This design was run with a modified .lib file in place of the original IHP SG13G2 PDK's. Gate delays, capacitances and power were changed (see the excerpt below), so these are not the results of the original IHP SG13G2. The PDK's .lef, .gds and wire RC files are unchanged.

[src/rtl/red_serial_ctrl.sv]
// red_serial_ctrl
// Serial byte-reduction (RED) unit. It adds four signed bytes,
// (a_lo + b_lo) + (a_hi + b_hi), using a single 4-bit carry-lookahead slice.
// The slice handles one nibble per cycle: two nibbles for each byte sum,
// then three nibbles for the 12-bit combine.
//
// Ports
//   clk    : system clock, rising edge
//   rst_n  : synchronous active-low reset
//   start  : request a new operation; only looked at while idle
//   a, b   : 16-bit operands, each holding two signed bytes {hi, lo}
//   busy   : high in every state except IDLE
//   done   : one-cycle pulse when result is updated
//   result : sign-extended 10-bit sum; held until the next operation finishes

// CLA_4bit
// Purely combinational 4-bit carry-lookahead adder slice.
//   x, y : nibble operands
//   cin  : carry in
//   sum  : nibble sum
//   cout : carry out of bit 3
module CLA_4bit (
  input  logic [3:0] x,
  input  logic [3:0] y,
  input  logic       cin,
  output logic [3:0] sum,
  output logic       cout
);

  logic [3:0] g;
  logic [3:0] p;
  logic [4:0] c;

  // Each carry is built from generate/propagate terms, not rippled from the
  // previous bit.
  always_comb begin
    g    = x & y;
    p    = x ^ y;
    c[0] = cin;
    c[1] = g[0] | (p[0] & cin);
    c[2] = g[1] | (p[1] & g[0]) | (p[1] & p[0] & cin);
    c[3] = g[2] | (p[2] & g[1]) | (p[2] & p[1] & g[0])
         | (p[2] & p[1] & p[0] & cin);
    c[4] = g[3] | (p[3] & g[2]) | (p[3] & p[2] & g[1])
         | (p[3] & p[2] & p[1] & g[0]) | (p[3] & p[2] & p[1] & p[0] & cin);
    sum  = p ^ c[3:0];
    cout = c[4];
  end

endmodule

module red_serial_ctrl (
  input  logic        clk,
  input  logic        rst_n,
  input  logic        start,
  input  logic [15:0] a,
  input  logic [15:0] b,
  output logic        busy,
  output logic        done,
  output logic [15:0] result
);

  typedef enum logic [3:0] {
    IDLE = 4'd0,
    LO0  = 4'd1,
    LO1  = 4'd2,
    HI0  = 4'd3,
    HI1  = 4'd4,
    CMB0 = 4'd5,
    CMB1 = 4'd6,
    CMB2 = 4'd7,
    DONE = 4'd8
  } state_t;

  state_t      state;
  logic [15:0] op_a;
  logic [15:0] op_b;
  logic        carry;
  logic [8:0]  lo9;
  logic [8:0]  hi9;
  logic [7:0]  cmb;

  logic [3:0]  slice_x;
  logic [3:0]  slice_y;
  logic        slice_cin;
  logic [3:0]  slice_sum;
  logic        slice_cout;

  logic [11:0] ext_lo;
  logic [11:0] ext_hi;

  // Sign-extend both 9-bit byte sums to 12 bits. That width covers the full
  // range of the combine, whose true result fits in 10 bits.
  assign ext_lo = {{3{lo9[8]}}, lo9};
  assign ext_hi = {{3{hi9[8]}}, hi9};

  CLA_4bit u_slice (
    .x    (slice_x),
    .y    (slice_y),
    .cin  (slice_cin),
    .sum  (slice_sum),
    .cout (slice_cout)
  );

  // Choose the nibble pair for the current step. The first nibble of each
  // addition forces cin to zero. Later nibbles take the carry saved from the
  // previous step.
  always_comb begin
    slice_x   = 4'h0;
    slice_y   = 4'h0;
    slice_cin = 1'b0;
    unique case (state)
      LO0: begin
        slice_x = op_a[3:0];
        slice_y = op_b[3:0];
      end
      LO1: begin
        slice_x   = op_a[7:4];
        slice_y   = op_b[7:4];
        slice_cin = carry;
      end
      HI0: begin
        slice_x = op_a[11:8];
        slice_y = op_b[11:8];
      end
      HI1: begin
        slice_x   = op_a[15:12];
        slice_y   = op_b[15:12];
        slice_cin = carry;
      end
      CMB0: begin
        slice_x = ext_lo[3:0];
        slice_y = ext_hi[3:0];
      end
      CMB1: begin
        slice_x   = ext_lo[7:4];
        slice_y   = ext_hi[7:4];
        slice_cin = carry;
      end
      CMB2: begin
        slice_x   = ext_lo[11:8];
        slice_y   = ext_hi[11:8];
        slice_cin = carry;
      end
      default: begin
        slice_x   = 4'h0;
        slice_y   = 4'h0;
        slice_cin = 1'b0;
      end
    endcase
  end

  // Sequencer. busy and done are registered together with the state change,
  // so they never depend combinationally on start. The carry register
  // captures the slice carry-out on every arithmetic step.
  // For bit 8 of a byte sum, both bytes are sign-extended by one bit, so the
  // bit is a[7] ^ b[7] ^ (carry out of the high nibble).
  always_ff @(posedge clk) begin
    if (!rst_n) begin
      state  <= IDLE;
      op_a   <= 16'h0000;
      op_b   <= 16'h0000;
      carry  <= 1'b0;
      lo9    <= 9'h000;
      hi9    <= 9'h000;
      cmb    <= 8'h00;
      busy   <= 1'b0;
      done   <= 1'b0;
      result <= 16'h0000;
    end else begin
      unique case (state)
        IDLE: begin
          done <= 1'b0;
          if (start) begin
            op_a  <= a;
            op_b  <= b;
            carry <= 1'b0;
            busy  <= 1'b1;
            state <= LO0;
          end
        end
        LO0: begin
          lo9[3:0] <= slice_sum;
          carry    <= slice_cout;
          state    <= LO1;
        end
        LO1: begin
          lo9[7:4] <= slice_sum;
          lo9[8]   <= op_a[7] ^ op_b[7] ^ slice_cout;
          carry    <= slice_cout;
          state    <= HI0;
        end
        HI0: begin
          hi9[3:0] <= slice_sum;
          carry    <= slice_cout;
          state    <= HI1;
        end
        HI1: begin
          hi9[7:4] <= slice_sum;
          hi9[8]   <= op_a[15] ^ op_b[15] ^ slice_cout;
          carry    <= slice_cout;
          state    <= CMB0;
        end
        CMB0: begin
          cmb[3:0] <= slice_sum;
          carry    <= slice_cout;
          state    <= CMB1;
        end
        CMB1: begin
          cmb[7:4] <= slice_sum;
          carry    <= slice_cout;
          state    <= CMB2;
        end
        CMB2: begin
          // Bits 9:8 of the 10-bit result come from this nibble. Sign-extend
          // from bit 9 to get the 16-bit result.
          result <= {{6{slice_sum[1]}}, slice_sum[1:0], cmb};
          carry  <= slice_cout;
          done   <= 1'b1;
          state  <= DONE;
        end
        DONE: begin
          done  <= 1'b0;
          busy  <= 1'b0;
          state <= IDLE;
        end
        default: begin
          done  <= 1'b0;
          busy  <= 1'b0;
          state <= IDLE;
        end
      endcase
    end
  end

endmodule

[config.mk]
export PLATFORM = ihp-sg13g2
export DESIGN_NAME = red_serial_ctrl
export DESIGN_NICKNAME = d
export VERILOG_FILES = /design/src/rtl/red_serial_ctrl.sv
export SDC_FILE = /design/constraint.sdc
export NUM_CORES = 1
export LEC_CHECK = 0
export ABC_AREA = 1
export ABC_CLOCK_PERIOD_IN_PS = 1700
export BUFFER_PORTS_ARGS = -buffer_cell sg13g2_buf_2
export CAP_MARGIN = 20
export CORE_ASPECT_RATIO = 1.2
export CORE_MARGIN = 17
export CORE_UTILIZATION = 30
export CTS_CLUSTER_DIAMETER = 40
export DETAILED_ROUTE_END_ITERATION = 6
export LIB_FILES = /design/modified/sg13g2_stdcell_typ_1p20V_25C.lib
export PLACE_DENSITY = 0.53
export SYNTH_ARGS = -nofsm -noshare
export SYNTH_HDL_FRONTEND = slang
export SYNTH_SLANG_ARGS = --single-unit
[constraint.sdc]
create_clock -name clk -period 1.7 [get_ports clk]
set_clock_uncertainty 0.05 [all_clocks]
set_input_delay 0.255 -clock clk [delete_from_list [all_inputs] [get_ports clk]]
set_output_delay 0.255 -clock clk [all_outputs]
set_load 0.01 [all_outputs]
[ihp-sg13g2_excerpts/config.mk]
# From ihp-sg13g2/config.mk (excerpt)
# The design's config.mk overrides what is set with ?=.
export DONT_USE_CELLS += \
sg13g2_lgcp_1 \
sg13g2_sighold \
sg13g2_slgcp_1 \
sg13g2_dfrbp_2
export IO_PLACER_V ?= Metal2
export IO_PLACER_H ?= Metal3
export CORE_MARGIN ?= 17.5
export PLACE_DENSITY ?= 0.65
export MIN_ROUTING_LAYER    ?= Metal2
export MAX_ROUTING_LAYER    ?= Metal5
[ihp-sg13g2_excerpts/tech.lef]
# From ihp-sg13g2/lef/sg13g2_tech.lef (excerpt)
LAYER Metal2
  TYPE ROUTING ;
  DIRECTION VERTICAL ;
  PITCH 0.48 ;
  WIDTH 0.20 ;
END Metal2
LAYER Metal3
  TYPE ROUTING ;
  DIRECTION HORIZONTAL ;
  PITCH 0.42 ;
  WIDTH 0.20 ;
END Metal3
LAYER Metal4
  TYPE ROUTING ;
  DIRECTION VERTICAL ;
  PITCH 0.48 ;
  WIDTH 0.20 ;
END Metal4
LAYER Metal5
  TYPE ROUTING ;
  DIRECTION HORIZONTAL ;
  PITCH 0.42 ;
  WIDTH 0.20 ;
END Metal5
# From ihp-sg13g2/lef/sg13g2_stdcell.lef (excerpt)
SITE CoreSite
  CLASS CORE ;
  SIZE 0.48 BY 3.78 ;
END CoreSite
[ihp-sg13g2_excerpts/setRC.tcl]
# From ihp-sg13g2/setRC.tcl (excerpt)
# kohm/um and pF/um, for estimates until the routed wires are extracted.
set_layer_rc -layer Metal2 -resistance 2.53519E-03 -capacitance 1.69121E-04
set_layer_rc -layer Metal3 -resistance 1.54329E-03 -capacitance 1.82832E-04
set_layer_rc -layer Metal4 -resistance 6.31424E-04 -capacitance 1.66454E-04
set_layer_rc -layer Metal5 -resistance 6.84051E-04 -capacitance 8.57431E-05
set_wire_rc -signal -resistance 2.07259E-03 -capacitance 1.73072E-04
set_wire_rc -clock -resistance 2.48603E-03 -capacitance 1.44812E-04
[ihp-sg13g2_excerpts/modified/cells.lib]
/* modified .lib: these are not the original PDK's values */
/* Excerpt of the modified library that the flow read. Cells: for some kinds of gate, the type with
   the most total area after synthesis (run 1). Some cells of the worst setup path after layout (run
   1) are included. Delay tables are given for some arcs of that path, cut to the rows and columns
   near its slews and loads. Of an arc's conditions, only those that set its delay on the path are
   kept. Further tables are examples, with their first few index points only. Other cells,
   attributes and tables are omitted. */
/* /design/modified/sg13g2_stdcell_typ_1p20V_25C.lib (modified) */
library (sg13g2_stdcell_typ_1p20V_25C) {
  delay_model : table_lookup;
  capacitive_load_unit (1,pf);
  leakage_power_unit : "1pW";
  time_unit : "1ns";
  voltage_unit : "1V";
  nom_voltage : 1.2;
  power_lut_template (POWER_7x7ds1) {
    variable_1 : input_transition_time;
    variable_2 : total_output_net_capacitance;
  }
  lu_table_template (TIMING_DELAY_7x7ds1) {
    variable_1 : input_net_transition;
    variable_2 : total_output_net_capacitance;
  }
  power_lut_template (passive_POWER_7x1ds1) {
    variable_1 : input_transition_time;
  }
  cell (sg13g2_a21oi_1) {
    area : 9.072;
    cell_leakage_power : 67.5414;
    pin (Y) {
      direction : "output";
      function : "!((A1*A2)+B1)";
      internal_power () {
        related_pin : "B1";
        rise_power (POWER_7x7ds1) {
          index_1 ("0.0186, 0.0966");
          index_2 ("0.001, 0.0234");
          values ( \
            "0.0029985, 0.00359676", \
            "0.00291902, 0.00326401" \
          );
        }
      }
    }
    pin (A1) {
      direction : "input";
      capacitance : 0.00268239;
    }
    pin (A2) {
      direction : "input";
      capacitance : 0.00271405;
    }
    pin (B1) {
      direction : "input";
      capacitance : 0.00256168;
    }
  }
  cell (sg13g2_a22oi_1) {
    area : 10.8486;
    pin (Y) {
      direction : "output";
      function : "!((A1*A2)+(B1*B2))";
      timing () {
        related_pin : "A1";
        timing_sense : negative_unate;
        timing_type : combinational;
        when : "(A2 * B1)";
        cell_fall (TIMING_DELAY_7x7ds1) {
          index_1 ("0.0186, 0.0966");
          index_2 ("0.001, 0.0234, 0.039");
          values ( \
            "0.0418195, 0.13129, 0.19162", \
            "0.071521, 0.170806, 0.231528" \
          );
        }
      }
    }
    pin (A1) {
      direction : "input";
      capacitance : 0.00276221;
    }
    pin (A2) {
      direction : "input";
      capacitance : 0.00275516;
    }
    pin (B1) {
      direction : "input";
      capacitance : 0.0027037;
    }
    pin (B2) {
      direction : "input";
      capacitance : 0.0026837;
    }
  }
  cell (sg13g2_and2_1) {
    area : 9.072;
    cell_leakage_power : 74.3094;
    pin (X) {
      direction : "output";
      function : "(A*B)";
      timing () {
        related_pin : "A";
        timing_sense : positive_unate;
        timing_type : combinational;
        cell_fall (TIMING_DELAY_7x7ds1) {
          index_1 ("0.0186, 0.0966");
          index_2 ("0.001, 0.0234");
          values ( \
            "0.0778051, 0.154971", \
            "0.124114, 0.203204" \
          );
        }
      }
    }
    pin (A) {
      direction : "input";
      capacitance : 0.0033816;
    }
    pin (B) {
      direction : "input";
      capacitance : 0.00337304;
    }
  }
  cell (sg13g2_buf_1) {
    area : 7.2576;
    cell_leakage_power : 56.2617;
    pin (X) {
      direction : "output";
      function : "A";
    }
    pin (A) {
      direction : "input";
      capacitance : 0.00212759;
    }
  }
  cell (sg13g2_buf_8) {
    area : 23.5872;
    pin (X) {
      direction : "output";
      function : "A";
      timing () {
        related_pin : "A";
        timing_sense : positive_unate;
        timing_type : combinational;
        cell_rise (TIMING_DELAY_7x7ds1) {
          index_1 ("0.0186, 0.0966, 0.174");
          index_2 ("0.001, 0.1872");
          values ( \
            "0.0597813, 0.137721", \
            "0.100236, 0.179434", \
            "0.126555, 0.207854" \
          );
        }
      }
    }
    pin (A) {
      direction : "input";
      capacitance : 0.00805183;
    }
  }
  cell (sg13g2_dfrbpq_1) {
    area : 48.9888;
    cell_leakage_power : 245.048;
    pin (Q) {
      direction : "output";
      function : "IQ";
    }
    pin (CLK) {
      direction : "input";
      capacitance : 0.0034898;
      internal_power () {
        rise_power (passive_POWER_7x1ds1) {
          index_1 ("0.0186, 0.0966");
          values ( \
            "0.0142504, 0.013752" \
          );
        }
      }
    }
    pin (D) {
      direction : "input";
      capacitance : 0.00178872;
    }
    pin (RESET_B) {
      direction : "input";
      capacitance : 0.00640919;
    }
    ff (IQ,IQN) {
      clear : "RESET_B'";
      clocked_on : "CLK";
      next_state : "D";
    }
  }
  cell (sg13g2_dfrbpq_2) {
    area : 50.8032;
    pin (Q) {
      direction : "output";
      function : "IQ";
      timing () {
        related_pin : "CLK";
        timing_sense : non_unate;
        timing_type : rising_edge;
        cell_fall (TIMING_DELAY_7x7ds1) {
          index_1 ("0.0186, 0.0966");
          index_2 ("0.001, 0.0468");
          values ( \
            "0.165128, 0.226877", \
            "0.202329, 0.264007" \
          );
        }
      }
    }
    pin (CLK) {
      direction : "input";
      capacitance : 0.00350162;
    }
    pin (D) {
      direction : "input";
      capacitance : 0.00179333;
    }
    pin (RESET_B) {
      direction : "input";
      capacitance : 0.00646471;
    }
    ff (IQ,IQN) {
      clear : "RESET_B'";
      clocked_on : "CLK";
      next_state : "D";
    }
  }
  cell (sg13g2_inv_1) {
    area : 5.4432;
    cell_leakage_power : 35.9118;
    pin (Y) {
      direction : "output";
      function : "!(A)";
    }
    pin (A) {
      direction : "input";
      capacitance : 0.00298215;
    }
  }
  cell (sg13g2_inv_4) {
    area : 10.8864;
    pin (Y) {
      direction : "output";
      function : "!(A)";
      timing () {
        related_pin : "A";
        timing_sense : negative_unate;
        timing_type : combinational;
        cell_rise (TIMING_DELAY_7x7ds1) {
          index_1 ("0.0186, 0.0966");
          index_2 ("0.001, 0.0936");
          values ( \
            "0.0270702, 0.136744", \
            "0.0503269, 0.205455" \
          );
        }
      }
    }
    pin (A) {
      direction : "input";
      capacitance : 0.0116699;
    }
  }
  cell (sg13g2_nand2_1) {
    area : 7.2576;
    cell_leakage_power : 42.2477;
    pin (Y) {
      direction : "output";
      function : "!(A*B)";
    }
    pin (A) {
      direction : "input";
      capacitance : 0.00328996;
    }
    pin (B) {
      direction : "input";
      capacitance : 0.00339506;
    }
  }
  cell (sg13g2_nand2_2) {
    area : 10.8864;
    pin (Y) {
      direction : "output";
      function : "!(A*B)";
      timing () {
        related_pin : "A";
        timing_sense : negative_unate;
        timing_type : combinational;
        cell_fall (TIMING_DELAY_7x7ds1) {
          index_1 ("0.0186, 0.0966");
          index_2 ("0.001, 0.0468");
          values ( \
            "0.0413609, 0.191446", \
            "0.0725097, 0.253129" \
          );
        }
      }
    }
    pin (A) {
      direction : "input";
      capacitance : 0.00637445;
    }
    pin (B) {
      direction : "input";
      capacitance : 0.00651297;
    }
  }
  cell (sg13g2_nor2_2) {
    area : 10.8864;
    cell_leakage_power : 69.6616;
    pin (Y) {
      direction : "output";
      function : "!(A+B)";
      timing () {
        related_pin : "A";
        timing_sense : negative_unate;
        timing_type : combinational;
        cell_rise (TIMING_DELAY_7x7ds1) {
          index_1 ("0.0966, 0.174, 0.3294");
          index_2 ("0.001, 0.0234, 0.039");
          values ( \
            "0.102874, 0.224513, 0.300204", \
            "0.122328, 0.263597, 0.343703", \
            "0.145372, 0.325512, 0.417647" \
          );
        }
      }
    }
    pin (A) {
      direction : "input";
      capacitance : 0.00678988;
    }
    pin (B) {
      direction : "input";
      capacitance : 0.00655705;
    }
  }
  cell (sg13g2_o21ai_1) {
    area : 9.072;
    cell_leakage_power : 48.1232;
    pin (Y) {
      direction : "output";
      function : "!((A1+A2)*B1)";
      timing () {
        related_pin : "A1";
        timing_sense : negative_unate;
        timing_type : combinational;
        cell_rise (TIMING_DELAY_7x7ds1) {
          index_1 ("0.0186, 0.0966, 0.174");
          index_2 ("0.001, 0.0234");
          values ( \
            "0.0761993, 0.254935", \
            "0.108697, 0.291876", \
            "0.129828, 0.323492" \
          );
        }
      }
      internal_power () {
        related_pin : "B1";
        rise_power (POWER_7x7ds1) {
          index_1 ("0.0186, 0.0966, 0.174");
          index_2 ("0.001, 0.0234");
          values ( \
            "0.0024166, 0.00314943", \
            "0.00219775, 0.00281263", \
            "0.00240933, 0.00260621" \
          );
        }
      }
    }
    pin (A1) {
      direction : "input";
      capacitance : 0.0043493;
    }
    pin (A2) {
      direction : "input";
      capacitance : 0.00430937;
    }
    pin (B1) {
      direction : "input";
      capacitance : 0.00414042;
    }
  }
  cell (sg13g2_or2_1) {
    area : 9.072;
    cell_leakage_power : 54.0006;
    pin (X) {
      direction : "output";
      function : "(A+B)";
      timing () {
        related_pin : "B";
        timing_sense : positive_unate;
        timing_type : combinational;
        cell_rise (TIMING_DELAY_7x7ds1) {
          index_1 ("0.0186, 0.0966");
          index_2 ("0.001, 0.0234, 0.039");
          values ( \
            "0.0511469, 0.11546, 0.157918", \
            "0.0846373, 0.149633, 0.192236" \
          );
        }
      }
    }
    pin (A) {
      direction : "input";
      capacitance : 0.00254281;
    }
    pin (B) {
      direction : "input";
      capacitance : 0.00236603;
    }
  }
  cell (sg13g2_tiehi) {
    area : 7.2576;
    cell_leakage_power : 33.0977;
    pin (L_HI) {
      direction : "output";
      function : "1";
    }
  }
  cell (sg13g2_xnor2_1) {
    area : 14.5152;
    pin (Y) {
      direction : "output";
      function : "!(A^B)";
      timing () {
        related_pin : "B";
        timing_sense : positive_unate;
        timing_type : combinational;
        when : "A";
        cell_fall (TIMING_DELAY_7x7ds1) {
          index_1 ("0.0186, 0.0966");
          index_2 ("0.001, 0.0234, 0.039");
          values ( \
            "0.0784145, 0.177877, 0.247225", \
            "0.113314, 0.215407, 0.284995" \
          );
        }
      }
    }
    pin (A) {
      direction : "input";
      capacitance : 0.00489096;
    }
    pin (B) {
      direction : "input";
      capacitance : 0.00442683;
    }
  }
  cell (sg13g2_xor2_1) {
    area : 14.5152;
    cell_leakage_power : 70.2305;
    pin (X) {
      direction : "output";
      function : "(A^B)";
    }
    pin (A) {
      direction : "input";
      capacitance : 0.00499838;
    }
    pin (B) {
      direction : "input";
      capacitance : 0.00446798;
    }
  }
}
Results with the modified .lib:
## Cells and area after synthesis (run 1), for the excerpt's cell types

Cells by type:

| cell type | count | area (µm²) |
|---|---|---|
| dfrbpq_1 | 75 | 3674.2 |
| a21oi_1 | 85 | 771.1 |
| o21ai_1 | 71 | 644.1 |
| inv_1 | 59 | 321.1 |
| buf_1 | 29 | 210.5 |
| a22oi_1 | 14 | 151.9 |
| nand2_1 | 12 | 87.1 |
| or2_1 | 9 | 81.6 |
| xor2_1 | 5 | 72.6 |
| nand2_2 | 6 | 65.3 |
| nor2_2 | 6 | 65.3 |
| xnor2_1 | 3 | 43.5 |
| and2_1 | 4 | 36.3 |
| inv_4 | 1 | 10.9 |
| tiehi | 1 | 7.3 |
| types not in the excerpt (11) | 34 | 333.8 |
| all cells | 414 | 6576.7 |

## Worst setup path after layout (run 1), arc by arc

Loads are pin plus wire capacitance. Wire resistance can move a delay away from a plain table lookup.

| start of the path | value |
|---|---|
| path kind | register -> register |
| launch clock arrival | 0.3069 ns |

Arcs:

| cell type | arc | edges | input wire delay (ns) | slew at the input (ns) | load capacitance (pF) | arc delay (ns) | output arrival (ns) |
|---|---|---|---|---|---|---|---|
| dfrbpq_2 | CLK->Q | rise->fall | 0.0000 | 0.0311 | 0.0196 | 0.1959 | 0.5029 |
| inv_4 | A->Y | fall->rise | 0.0003 | 0.0422 | 0.0105 | 0.0467 | 0.5499 |
| nand2_2 | A->Y | rise->fall | 0.0001 | 0.0358 | 0.0349 | 0.1640 | 0.7139 |
| nor2_2 | A->Y | fall->rise | 0.0004 | 0.1696 | 0.0118 | 0.1888 | 0.9032 |
| buf_8 | A->X | rise->rise | 0.0001 | 0.1292 | 0.0385 | 0.1271 | 1.0304 |
| a22oi_1 | A1->Y | rise->fall | 0.0009 | 0.0386 | 0.0063 | 0.0711 | 1.1024 |
| and2_1 | A->X | fall->fall | 0.0001 | 0.0654 | 0.0087 | 0.1324 | 1.2348 |
| nand2_2 | A->Y | fall->rise | 0.0001 | 0.0515 | 0.0112 | 0.0674 | 1.3023 |
| xor2_1 | A->X | rise->rise | 0.0001 | 0.0710 | 0.0064 | 0.1406 | 1.4430 |
| or2_1 | B->X | rise->rise | 0.0001 | 0.0895 | 0.0106 | 0.1095 | 1.5526 |
| a21oi_2 | A1->Y | rise->fall | 0.0001 | 0.0520 | 0.0056 | 0.0548 | 1.6074 |
| or2_1 | B->X | fall->fall | 0.0000 | 0.0482 | 0.0108 | 0.1240 | 1.7314 |
| xnor2_1 | B->Y | fall->fall | 0.0001 | 0.0486 | 0.0086 | 0.1260 | 1.8576 |
| buf_8 | A->X | fall->fall | 0.0000 | 0.0824 | 0.0434 | 0.1160 | 1.9736 |
| a21oi_2 | A2->Y | fall->rise | 0.0006 | 0.0348 | 0.0027 | 0.0580 | 2.0323 |

| end of the path | value |
|---|---|
| data arrival time | 2.0323 ns |
| data required time | 1.8442 ns |
| slack | -0.1880 ns |

Results with the modified .lib:
==> results of run 1 <==
-- cells by family after synthesis --
family / count (synthesis) / synth area share (%)
xor gates and xnor gates: 8 / 1.766
AOI/OAI and AO/OA: 173 / 24.49
DFF: 75 / 55.87
buffers and inverters: 92 / 8.635
other: 1 / 0.1104
and+or+nand+nor: 65 / 9.132
-- per-stage QoR --
| step | utilization [%] | power (mW) |
|---|---|---|
| detailed placement | 38.05 | 3.928 |
| floorplan | - | 3.661 |
| global placement | 38.05 | 3.922 |
| finish | 44.37 | 7.003 |
| global route | 44.37 | 7.205 |
| CTS | 43.37 | 7.003 |
-- repair_timing --
action / in CTS / in global routing
setup buffers: 13 / 7
gates cloned: 0 / 0
pin swaps: 17 / 24
setup endpoints to repair: 36 / 52
resized for setup: 35 / 34
endpoints found under the hold margin: 0 / 0
-- registers in the layout, indices dropped and copies added, names as in the netlist --
register	flops
busy	1
carry	1
cmb	8
done	1
hi9	9
lo9	9
op_a	16
op_b	16
result	10
state	4
-- tightest hold or removal path, cell delays in order --
cell and delay [ns]:
sg13g2_buf_2 0.06, sg13g2_o21ai_1 0.09, sg13g2_a21oi_1 0.03
-- metal layers --
layer,up-vias,global-route usage [%]
Metal5,-,0
Metal4,5,0.3634
Metal3,87,9.534
Metal2,1472,15.25
Metal1,1853,-
-- path summary, 6_finish.rpt --
kind,endpoint,from,slack (ns)
setup / recovery,cmb[3]$_SDFFE_PN0P_,state[3]$_SDFFE_PN0P_,-0.19
hold reg to reg,result[1]$_SDFFE_PN0P_,cmb[1]$_SDFFE_PN0P_,0.26
setup reg to reg,cmb[3]$_SDFFE_PN0P_,state[3]$_SDFFE_PN0P_,-0.19
hold / removal,op_a[9]$_SDFFE_PN0P_,a[9],0.11
-- cell type report --
| type | instances | share of cell area, % |
|---|---|---|
| Clock buffer | 32 | 9.414 |
| Inverter | 61 | 3.724 |
| Multi-Input combinational cell | 246 | 26.52 |
| Sequential cell | 75 | 38.74 |
| Tie cell | 75 | 5.728 |
| Timing Repair Buffer | 169 | 15.87 |
-- where the power goes --
group | total, mW | internal [mW] | switching (mW)
logic | 0.624 | 0.314 | 0.310
registers | 3.37 | 3.31 | 0.0625
clock network | 3.01 | 2.34 | 0.668
-- cell usage in the layout (no fill, tap or decap), types with 14 or more instances in the layout --
| cell type | instances |
|---|---|
| sg13g2_tiehi | 75 |
| sg13g2_inv_1 | 53 |
| sg13g2_dfrbpq_1 | 71 |
| sg13g2_a21oi_2 | 32 |
| sg13g2_buf_1 | 94 |
| sg13g2_a21oi_1 | 54 |
| sg13g2_o21ai_1 | 71 |
| sg13g2_buf_16 | 16 |
| sg13g2_a22oi_1 | 14 |
| sg13g2_buf_2 | 75 |
==> qor.txt, run 1 <==
RUN STATUS
--------------------------------------------------------------------------------------------------
Violations in the final reports ..................................................... fanout limit, setup timing
Status .............................................................................. finished with violations

CTS
--------------------------------------------------------------------------------------------------
Inserted Clock Buffers ..............................................................           17
Number of sinks handled by clock tree synthesis .....................................           75
Clock transition time at the flip-flop clock pins of the worst setup and hold paths .      0.03 ns
Clock tree buffer depth .............................................................            2
Root buf cell ....................................................................... sg13g2_buf_8
CTS tree ............................................................................         done
Insertion delay of the later-clocked pin in the worst-skew pair .....................      0.31 ns
Maximum level of the CTS H-tree .....................................................            4
# hold bufs at CTS ..................................................................            0

GLOBAL ROUTE
--------------------------------------------------------------------------------------------------
All-layer global routing usage ......................................................       6.130%
Via count of the first global-routing pass ..........................................        3,582
Total congestion overflow ...........................................................            0
Antenna violations before repair ....................................................            0
Global-route wire length before repair ..............................................     22.90 mm
Pin count of the biggest net entering global routing ................................           17

CRITICAL PATH
--------------------------------------------------------------------------------------------------
Critical path capture point type ....................................................         flop
Largest driver fanout on the critical path ..........................................            7
Top delay family on crit path ....................................................... simple AND/OR/NAND/NOR gates
Worst-path cell chain ............................................................... inv_4 -> nand2_2 -> nor2_2 -> buf_8 -> a22oi_1 -> and2_1 -> nand2_2 -> xor2_1 -> or2_1 -> a21oi_2 -> or2_1 -> xnor2_1 -> buf_8 -> a21oi_2
Number of gates on the worst path with buffers counted ..............................           14
CP startpoint kind ..................................................................         flop
Signal arrival time at the worst endpoint ...........................................      2.03 ns
Critical path start-end classification .............................................. flop to flop
Critical path data required time ....................................................      1.84 ns
Reg2reg path depth ..................................................................           14
Master of the slowest instance on the critical path ................................. sg13g2_dfrbpq_2
Slowest Stage Delay on Critical Path ................................................      0.20 ns
WP buf/inv ..........................................................................            3

ROUTING
--------------------------------------------------------------------------------------------------
DR DRC count ........................................................................            0
Overall routed net length ...........................................................     14.55 mm
Residual antenna-violating net count after detailed routing .........................            0
Detailed router's first-iteration violation count ...................................          155
Routed length on Metal2 .............................................................     7.947 mm
Vias ................................................................................        3,417
Top layer reached by signal wires ...................................................       Metal5
Metal4 routed wirelength ............................................................       696 um
Post-detailed-route wirelength per cell .............................................     22.11 um
Post-detailed-route via-to-cell ratio ...............................................        5.193
Router iterations before antenna repair .............................................            4
Routed Metal3 length ................................................................     5.866 mm

SYNTH
--------------------------------------------------------------------------------------------------
Top cell type by total area after synthesis ......................................... sg13g2_dfrbpq_1
Synthesis-stage register bit count ..................................................           75
Top flip-flop cell by instance count after synthesis ................................ sg13g2_dfrbpq_1
Count of warnings emitted by yosys ..................................................            1
Share of Yosys cell area claimed by the top area cell type ..........................       55.87%
Mapped Area .........................................................................     6577 um2
Most common cell in the netlist ..................................................... sg13g2_a21oi_1
Top cells by area in the synthesized netlist ........................................ sg13g2_dfrbpq_1, sg13g2_a21oi_1, sg13g2_o21ai_1
Post-Synthesis Cells ................................................................          414
Cell variety after synth ............................................................           26
Most frequent cells after synthesis ................................................. sg13g2_a21oi_1, sg13g2_dfrbpq_1, sg13g2_o21ai_1
Proportion of synthesized chip area in sequential cells .............................       55.87%
Mean instance size in the synthesized netlist .......................................    15.89 um2

DIE
--------------------------------------------------------------------------------------------------
Starting density of the core ........................................................       30.72%
IO Pins .............................................................................           53
Core box area .......................................................................   21,410 um2
Number of tap cells inserted ........................................................            0
Die width ...........................................................................     169.2 um
Area enclosed by the die boundary ...................................................   33,190 um2
Die height ..........................................................................     196.2 um
Standard-cell rows ..................................................................           42

RUN
--------------------------------------------------------------------------------------------------
Max-cap viol count ..................................................................            0

PLACEMENT
--------------------------------------------------------------------------------------------------
Final weighted congestion in routability-driven placement ...........................       0.4901
Post-Place Cells ....................................................................          607
HPWL Detailed .......................................................................     10.93 mm
Placement Cell Area .................................................................     8148 um2
Worst setup slack before clock tree synthesis .......................................   -0.2970 ns
IO Port Bufs ........................................................................           52

STA
--------------------------------------------------------------------------------------------------
Max transition margin ...............................................................       85.70%
Pin slew with the least headroom to its limit .......................................    0.3585 ns
Ratio of final minimum period to clock period .......................................       111.1%
RSZ-0062 raised after global routing ................................................          yes
Pins Over Slew Limit ................................................................            0
Number of max-fanout violations in the final report .................................            1
Smallest setup slack after layout ...................................................   -0.1880 ns
Worst-case hold slack ...............................................................    0.1149 ns
Setup Total Neg Slack ...............................................................    -3.704 ns
Hold Fails Final Rpt ................................................................            0
Fin crit period .....................................................................     1.888 ns
Peak clock frequency supported by timing ............................................    529.7 MHz
Setup Viol. Count Final .............................................................           29

FINAL LAYOUT
--------------------------------------------------------------------------------------------------
Final cell area excluding filler cells ..............................................     9502 um2
Footprint of the multi-input gates ..................................................     2520 um2
Number of standard cells in the layout, taps in and fillers out .....................          658
Fill cell total of the finished layout ..............................................        1,333
Net count of the finished layout ....................................................          680
Fraction of layout instances using a drive strength above 1 .........................       25.84%
Sequential standard cell area .......................................................     3681 um2
Inserted Diodes .....................................................................            0
Layout-stage area growth over the synthesis result ..................................       44.47%

WORST HOLD PATH
--------------------------------------------------------------------------------------------------
Number of stages on the worst hold path .............................................            3
Class of the tightest hold or removal check ......................................... primary input to flop

POWER
--------------------------------------------------------------------------------------------------
Leakage dissipation .................................................................     445.9 nW
Pwr/cell area ....................................................................... 737.1 nW/um2
Peak supply drop ....................................................................      8809 uV

(Power assumes the default switching activity.)
==> inputs of run 2 (changes only) <==
Settings changed: CORE_UTILIZATION 30 to 52, PLACE_DENSITY 0.53 to 0.82.
Results with the modified .lib:
==> qor.txt, run 2 (same netlist as run 1, synthesis figures left out) <==
RUN STATUS
--------------------------------------------------------------------------------------------------
Status .............................................................................. finished with violations
Violations in the final reports ..................................................... fanout limit, setup timing

ROUTING
--------------------------------------------------------------------------------------------------
Router iterations before antenna repair .............................................            4   unchanged
Detailed router's first-iteration violation count ...................................          308   +99%
Vias ................................................................................        3,705   +8.4%
Post-detailed-route wirelength per cell .............................................     22.92 um   +3.7%
Residual antenna-violating net count after detailed routing .........................            0   unchanged
Overall routed net length ...........................................................     14.99 mm   +3.0%
Post-detailed-route via-to-cell ratio ...............................................        5.665   +9.1%
DR DRC count ........................................................................            0   unchanged

GLOBAL ROUTE
--------------------------------------------------------------------------------------------------
Pin count of the biggest net entering global routing ................................           17   unchanged
All-layer global routing usage ......................................................       9.523%   +3.4 points
Antenna violations before repair ....................................................            0   unchanged
Via count of the first global-routing pass ..........................................        3,578   -0.11%
Global-route wire length before repair ..............................................     22.61 mm   -1.3%
Total congestion overflow ...........................................................            0   unchanged

STA
--------------------------------------------------------------------------------------------------
Pin slew with the least headroom to its limit .......................................    0.2960 ns   -0.06245 ns
Max transition margin ...............................................................       88.19%   +2.5 points
Ratio of final minimum period to clock period .......................................       121.2%   +10 points
Peak clock frequency supported by timing ............................................    485.3 MHz   -8.4%
Fin crit period .....................................................................     2.061 ns   +0.1726 ns
Hold Fails Final Rpt ................................................................            0   unchanged
Smallest setup slack after layout ...................................................   -0.3607 ns   -0.1726 ns
RSZ-0062 raised after global routing ................................................          yes
Setup Viol. Count Final .............................................................           29   unchanged
Setup Total Neg Slack ...............................................................    -7.228 ns   -3.523 ns
Pins Over Slew Limit ................................................................            0   unchanged
Number of max-fanout violations in the final report .................................            1   unchanged

CTS
--------------------------------------------------------------------------------------------------
Inserted Clock Buffers ..............................................................           17   unchanged
Clock tree buffer depth .............................................................            2   unchanged
Number of sinks handled by clock tree synthesis .....................................           75   unchanged
Root buf cell ....................................................................... sg13g2_buf_4
Insertion delay of the later-clocked pin in the worst-skew pair .....................      0.36 ns   +0.05 ns
Clock transition time at the flip-flop clock pins of the worst setup and hold paths .      0.04 ns   about the same
Maximum level of the CTS H-tree .....................................................            4   unchanged
CTS tree ............................................................................         done

DIE
--------------------------------------------------------------------------------------------------
Number of tap cells inserted ........................................................            0   unchanged
Standard-cell rows ..................................................................           32   -24%
Die height ..........................................................................     157.2 um   -20%
Starting density of the core ........................................................       53.18%   +22 points
Core box area .......................................................................   12,370 um2   -42%
Area enclosed by the die boundary ...................................................   21,480 um2   -35%
IO Pins .............................................................................           53   unchanged
Die width ...........................................................................     136.7 um   -19%

FINAL LAYOUT
--------------------------------------------------------------------------------------------------
Sequential standard cell area .......................................................     3681 um2   unchanged
Fill cell total of the finished layout ..............................................          500   -62%
Layout-stage area growth over the synthesis result ..................................       39.01%
Number of standard cells in the layout, taps in and fillers out .....................          654   -0.61%
Fraction of layout instances using a drive strength above 1 .........................       27.37%   +1.5 points
Leading registers by flop count ..................................................... op_a: 16 flops, op_b: 16 flops, result: 10 flops
Most common cell after layout, fill and taps aside .................................. sg13g2_buf_1
Net count of the finished layout ....................................................          676   -0.59%
Inserted Diodes .....................................................................            0   unchanged
Leading cell types in the layout, fill and taps excluded ............................ sg13g2_buf_1, sg13g2_buf_2, sg13g2_tiehi, sg13g2_o21ai_1, sg13g2_dfrbpq_1
Footprint of the multi-input gates ..................................................     2547 um2   +1.1%

PLACEMENT
--------------------------------------------------------------------------------------------------
Final weighted congestion in routability-driven placement ...........................       0.4888   -0.27%
HPWL Detailed .......................................................................     10.29 mm   -5.8%
Post-Place Cells ....................................................................          602   -0.82%
IO Port Bufs ........................................................................           52   unchanged

CRITICAL PATH
--------------------------------------------------------------------------------------------------
CP startpoint kind ..................................................................         flop
Critical path data required time ....................................................      1.89 ns   +0.05 ns
Signal arrival time at the worst endpoint ...........................................      2.25 ns   +0.22 ns
Largest driver fanout on the critical path ..........................................            4   -3
Critical path capture point type ....................................................         flop
Critical path start-end classification .............................................. flop to flop

POWER
--------------------------------------------------------------------------------------------------
Peak supply drop ....................................................................      5097 uV   -42%
Leakage dissipation .................................................................     148.7 nW   -67%
Pwr/cell area ....................................................................... 638.0 nW/um2   -13%

RUN
--------------------------------------------------------------------------------------------------
Max-cap viol count ..................................................................            0   unchanged

WORST HOLD PATH
--------------------------------------------------------------------------------------------------
Class of the tightest hold or removal check ......................................... primary input to flop

-- run 2: worst paths after layout --
| check | startpoint | to | slack [ns] | depth (start not counted) |
|---|---|---|---|---|
| worst max-delay path | state[3]$_SDFFE_PN0P_ | lo9[6]$_SDFFE_PN0P_ | -0.36 | 13 |
| worst min register to register | op_b[13]$_SDFFE_PN0P_ | op_b[13]$_SDFFE_PN0P_ | 0.27 | 2 |
| worst min-delay path | b[4] | op_b[4]$_SDFFE_PN0P_ | 0.07 | 3 |
| worst max register to register | state[3]$_SDFFE_PN0P_ | lo9[6]$_SDFFE_PN0P_ | -0.36 | 13 |
-- run 2: worst max-delay path: stages, from the launching register on --
cell and delay [ns]:
sg13g2_dfrbpq_2 0.20, sg13g2_inv_4 0.05, sg13g2_nand2_2 0.16, sg13g2_nor2_2 0.29, sg13g2_buf_1 0.14, sg13g2_a22oi_1 0.08, sg13g2_nand2_2 0.10, sg13g2_nor2_2 0.07
sg13g2_xor2_1 0.12, sg13g2_or2_1 0.12, sg13g2_nand3_1 0.17, sg13g2_nand2b_1 0.16, sg13g2_buf_4 0.16, sg13g2_a21oi_1 0.06
-- run 2: routing by layer --
metal | track usage, % | routed length [um] | vias to the layer above
Metal5 | 0 | 0 | -
Metal4 | 1.191 | 1458 | 0
Metal3 | 12.68 | 5528 | 225
Metal2 | 25.82 | 8003 | 1634
Metal1 | - | - | 1846
-- run 2: power breakdown --
group | switching, mW | internal, mW
Sequential | 0.0631 | 3.31
Combinational | 0.329 | 0.304
Clock | 0.526 | 1.30
-- run 2: what timing repair did --
item / CTS / global route
gates resized for setup: 49 / 32
setup buffers: 14 / 11
pin swaps: 24 / 23
setup endpoints to repair: 33 / 33
endpoints found under the hold margin: 0 / 0
hold buffers: 0 / 0
-- run 2: per-stage QoR --
| step | instance area, um2 | total power [mW] | util (%) | setup WS [ns] | hold slack [ns] |
|---|---|---|---|---|---|
| after global routing | 9143 | 5.986 | 73.93 | -0.4914 | 0.04932 |
| after CTS | 8945 | 5.791 | 72.33 | -0.1500 | 0.05190 |
| after detailed placement | 8087 | 3.909 | 65.39 | -0.3003 | 0.2565 |
| after floorplan | 7118 | 3.661 | - | -0.08737 | 0.2333 |
| final | 9143 | 5.833 | 73.93 | -0.3607 | 0.06646 |
| after global placement | 8087 | 3.888 | 65.39 | -0.1988 | 0.2507 |
-- run 2: cell type report --
class                   count  area share (%)
flip-flops and latches     75           40.27
repair buffers            165           16.11
inverters                  61           3.929
multi-input cells         246           27.86
tie cells                  75           5.954
clock buffers              32           5.874
==> inputs of run 3 (changes only) <==
Settings changed: CORE_MARGIN 17 to default, SYNTH_HIERARCHICAL from default to 1.
Results with the modified .lib:
==> qor.txt, run 3 <==
SYNTH
--------------------------------------------------------------------------------------------------
Mapped Area .........................................................................     6748 um2   +2.6%
Mean instance size in the synthesized netlist .......................................    16.34 um2   +2.8%
Synthesis-stage register bit count ..................................................           75   unchanged
Most common cell in the netlist ..................................................... sg13g2_dfrbpq_1
Cell variety after synth ............................................................           27   +3.8%
Count of warnings emitted by yosys ..................................................            4   +3
Most frequent cells after synthesis ................................................. sg13g2_dfrbpq_1, sg13g2_a21oi_1, sg13g2_o21ai_1
Top flip-flop cell by instance count after synthesis ................................ sg13g2_dfrbpq_1
Share of Yosys cell area claimed by the top area cell type ..........................       54.46%   -1.4 points
Top cells by area in the synthesized netlist ........................................ sg13g2_dfrbpq_1, sg13g2_a21oi_1, sg13g2_o21ai_1
Post-Synthesis Cells ................................................................          413   -0.24%
Top cell type by total area after synthesis ......................................... sg13g2_dfrbpq_1
Proportion of synthesized chip area in sequential cells .............................       54.46%   -1.4 points

WORST HOLD PATH
--------------------------------------------------------------------------------------------------
Beginning of the worst hold path ....................................................        b[11]
Number of stages on the worst hold path .............................................            3   unchanged
Class of the tightest hold or removal check ......................................... primary input to flop
Endpoint of the worst hold path ..................................................... op_b[11]$_SDFFE_PN0P_

GLOBAL ROUTE
--------------------------------------------------------------------------------------------------
All-layer global routing usage ......................................................       8.487%   -1.0 points
GR Layer Usage Metal2 ...............................................................       22.90%   -2.9 points
Via count of the first global-routing pass ..........................................        3,473   -2.9%
Pin count of the biggest net entering global routing ................................           17   unchanged
Global-route wire length before repair ..............................................     21.42 mm   -5.3%
Most used routing layer .............................................................       Metal2
Total congestion overflow ...........................................................            0   unchanged
Antenna violations before repair ....................................................            0   unchanged
GR Metal4 Demand/Resource ...........................................................      0.4974%   -0.69 points
Metal3 track demand over resource in global routing .................................       11.93%   -0.74 points

DIE
--------------------------------------------------------------------------------------------------
Core box area .......................................................................   12,540 um2   +1.4%
Starting density of the core ........................................................       53.80%   +0.62 points
IO Pins .............................................................................           53   unchanged
Die height ..........................................................................     159.8 um   +1.6%
Area enclosed by the die boundary ...................................................   22,210 um2   +3.4%
Die width ...........................................................................     139.0 um   +1.7%
Standard-cell rows ..................................................................           32   unchanged
Number of tap cells inserted ........................................................            0   unchanged

CTS
--------------------------------------------------------------------------------------------------
Clock tree buffer depth .............................................................            2   unchanged
Root buf cell ....................................................................... sg13g2_buf_4
Inserted Clock Buffers ..............................................................           17   unchanged
Clock transition time at the flip-flop clock pins of the worst setup and hold paths .      0.04 ns   about the same
Number of sinks handled by clock tree synthesis .....................................           75   unchanged
Maximum level of the CTS H-tree .....................................................            4   unchanged
Insertion delay of the later-clocked pin in the worst-skew pair .....................      0.35 ns   about the same
CTS tree ............................................................................         done

FINAL LAYOUT
--------------------------------------------------------------------------------------------------
Layout-stage area growth over the synthesis result ..................................       33.88%
Net count of the finished layout ....................................................          682   +0.89%
Leading cell types in the layout, fill and taps excluded ............................ sg13g2_buf_1, sg13g2_tiehi, sg13g2_buf_2, sg13g2_dfrbpq_1, sg13g2_o21ai_1
Leading registers by flop count ..................................................... op_a: 16 flops, op_b: 16 flops, result: 10 flops
Most common cell after layout, fill and taps aside .................................. sg13g2_buf_1
Fraction of layout instances using a drive strength above 1 .........................       23.64%   -3.7 points
Number of standard cells in the layout, taps in and fillers out .....................          660   +0.92%
Final cell area excluding filler cells ..............................................     9034 um2   -1.2%
Inserted Diodes .....................................................................            0   unchanged

ROUTING
--------------------------------------------------------------------------------------------------
Overall routed net length ...........................................................     13.92 mm   -7.1%
Vias ................................................................................        3,603   -2.8%
Post-detailed-route via-to-cell ratio ...............................................        5.459   -3.6%
DR DRC count ........................................................................            0   unchanged
Residual antenna-violating net count after detailed routing .........................            0   unchanged
Router iterations before antenna repair .............................................            4   unchanged
Post-detailed-route wirelength per cell .............................................     21.09 um   -8.0%
Detailed router's first-iteration violation count ...................................          357   +16%

CRITICAL PATH
--------------------------------------------------------------------------------------------------
Critical path data required time ....................................................      1.88 ns   about the same
CP startpoint kind ..................................................................         flop
Critical path start-end classification .............................................. flop to flop
Startpoint of the lowest-slack register-to-register path ............................ state[3]$_SDFFE_PN0P_
Master of the slowest instance on the critical path ................................. sg13g2_dfrbpq_2
Slowest Stage Delay on Critical Path ................................................      0.21 ns   -0.08 ns
Largest driver fanout on the critical path ..........................................            4   unchanged
Crit Reg-Reg Endpoint ............................................................... lo9[8]$_SDFFE_PN0P_
Worst reg-to-reg setup slack ........................................................     -0.54 ns   -0.18 ns
Critical path capture point type ....................................................         flop
Worst-path cell chain ............................................................... inv_8 -> nand2_2 -> buf_1 -> nor2_2 -> a22oi_1 -> nand2_1 -> or2_1 -> nand2_2 -> inv_2 -> a21oi_2 -> o21ai_1 -> a21oi_2 -> o21ai_1 -> xnor2_1 -> xnor2_1 -> a21oi_1
Signal arrival time at the worst endpoint ...........................................      2.43 ns   +0.18 ns
Reg2reg path depth ..................................................................           16   +3

PLACEMENT
--------------------------------------------------------------------------------------------------
HPWL Detailed .......................................................................     9.987 mm   -3.0%
IO Port Bufs ........................................................................           52   unchanged
Post-Place Cells ....................................................................          593   -1.5%
Final weighted congestion in routability-driven placement ...........................       0.5062   +3.6%
Placement Cell Area .................................................................     8007 um2   -0.99%

STA
--------------------------------------------------------------------------------------------------
RSZ-0062 raised after global routing ................................................          yes
Peak clock frequency supported by timing ............................................    445.8 MHz   -8.1%
Max transition margin ...............................................................       90.24%   +2.0 points
Ratio of final minimum period to clock period .......................................       132.0%   +11 points
Worst-case hold slack ...............................................................   0.06983 ns   +0.003370 ns
Setup Total Neg Slack ...............................................................    -9.682 ns   -2.454 ns
Pins Over Slew Limit ................................................................            0   unchanged
Pin slew with the least headroom to its limit .......................................    0.2448 ns   -0.05126 ns
Fin crit period .....................................................................     2.243 ns   +0.1826 ns
Hold Fails Final Rpt ................................................................            0   unchanged
Setup Viol. Count Final .............................................................           29   unchanged
Number of max-fanout violations in the final report .................................            1   unchanged
Smallest setup slack after layout ...................................................   -0.5433 ns   -0.1826 ns

POWER
--------------------------------------------------------------------------------------------------
Leakage dissipation .................................................................     151.5 nW   +1.9%
Pwr/cell area ....................................................................... 640.0 nW/um2   +0.33%
Overall power consumption ...........................................................     5.782 mW   -0.87%
Peak supply drop ....................................................................    12,650 uV   +150%

RUN STATUS
--------------------------------------------------------------------------------------------------
Status .............................................................................. finished with violations
Violations in the final reports ..................................................... fanout limit, setup timing

RUN
--------------------------------------------------------------------------------------------------
Max-cap viol count ..................................................................            0   unchanged

-- run 3: cell families after synthesis --
family                 synth area share (%)
AND/OR/NAND/NOR                       8.444
AO/OA/AOI/OAI                         23.68
buffers and inverters                 10.95
XOR/XNOR                              2.367
other                                0.1076
flip-flops                            54.46
-- run 3: power breakdown --
group / switching [mW] / internal (mW)
sequential: 0.0596 / 3.30
clock: 0.523 / 1.30
combinational: 0.306 / 0.289
total: 0.889 / 4.89
-- run 3: worst max path at each step --
stage                                     start                   to  slack (ns)  depth (start not counted)
after floorplan           state[3]$_SDFFE_PN0P_  hi9[8]$_SDFFE_PN0P_       -0.40                         16
after global placement    state[0]$_SDFFE_PN0P_  hi9[8]$_SDFFE_PN0P_       -0.39                         15
after detailed placement  state[3]$_SDFFE_PN0P_  hi9[8]$_SDFFE_PN0P_       -0.52                         14
after CTS                 state[3]$_SDFFE_PN0P_  hi9[8]$_SDFFE_PN0P_       -0.40                         16
after global routing      state[1]$_SDFFE_PN0P_  lo9[8]$_SDFFE_PN0P_       -0.69                         14
final                     state[3]$_SDFFE_PN0P_  lo9[8]$_SDFFE_PN0P_       -0.54                         16
-- run 3: what timing repair did --
action,in CTS,in global routing
hold buffers,0,0
resized for setup,39,14
pin swaps,22,34
setup endpoints to repair,29,33
setup buffers,45,18
-- run 3: routing by layer --
metal   vias up  routed length (um)
Metal5        -                  22
Metal4        4                1387
Metal3      195                5350
Metal2     1563                7161
Metal1     1841                   -
-- run 3: through the flow --
stage,util (%),setup slack [ns]
3_3_place_gp,63.85,-0.3874
2_1_floorplan,-,-0.3974
3_5_place_dp,63.85,-0.5201
4_1_cts,71.05,-0.4019
6_report,72.03,-0.5433
5_1_grt,72.03,-0.6910
-- run 3: area by class of cell --
class | count | area (um2)
Sequential cell | 75 | 3680
Fill cell | 562 | 3507
Multi-Input combinational cell | 247 | 2466
Timing Repair Buffer | 173 | 1459
Tie cell | 75 | 544.3
Inverter | 58 | 348.4
Clock buffer | 32 | 537.1
-- run 3: worst max-delay path: cells and delay by family, from the launching register on --
| kind | cells | cell delay (ns) |
|---|---|---|
| XOR/XNOR | 2 | 0.30 |
| AO/OA/AOI/OAI | 6 | 0.74 |
| flip-flops | 1 | 0.21 |
| AND/OR/NAND/NOR | 5 | 0.59 |
| buffers and inverters | 3 | 0.24 |
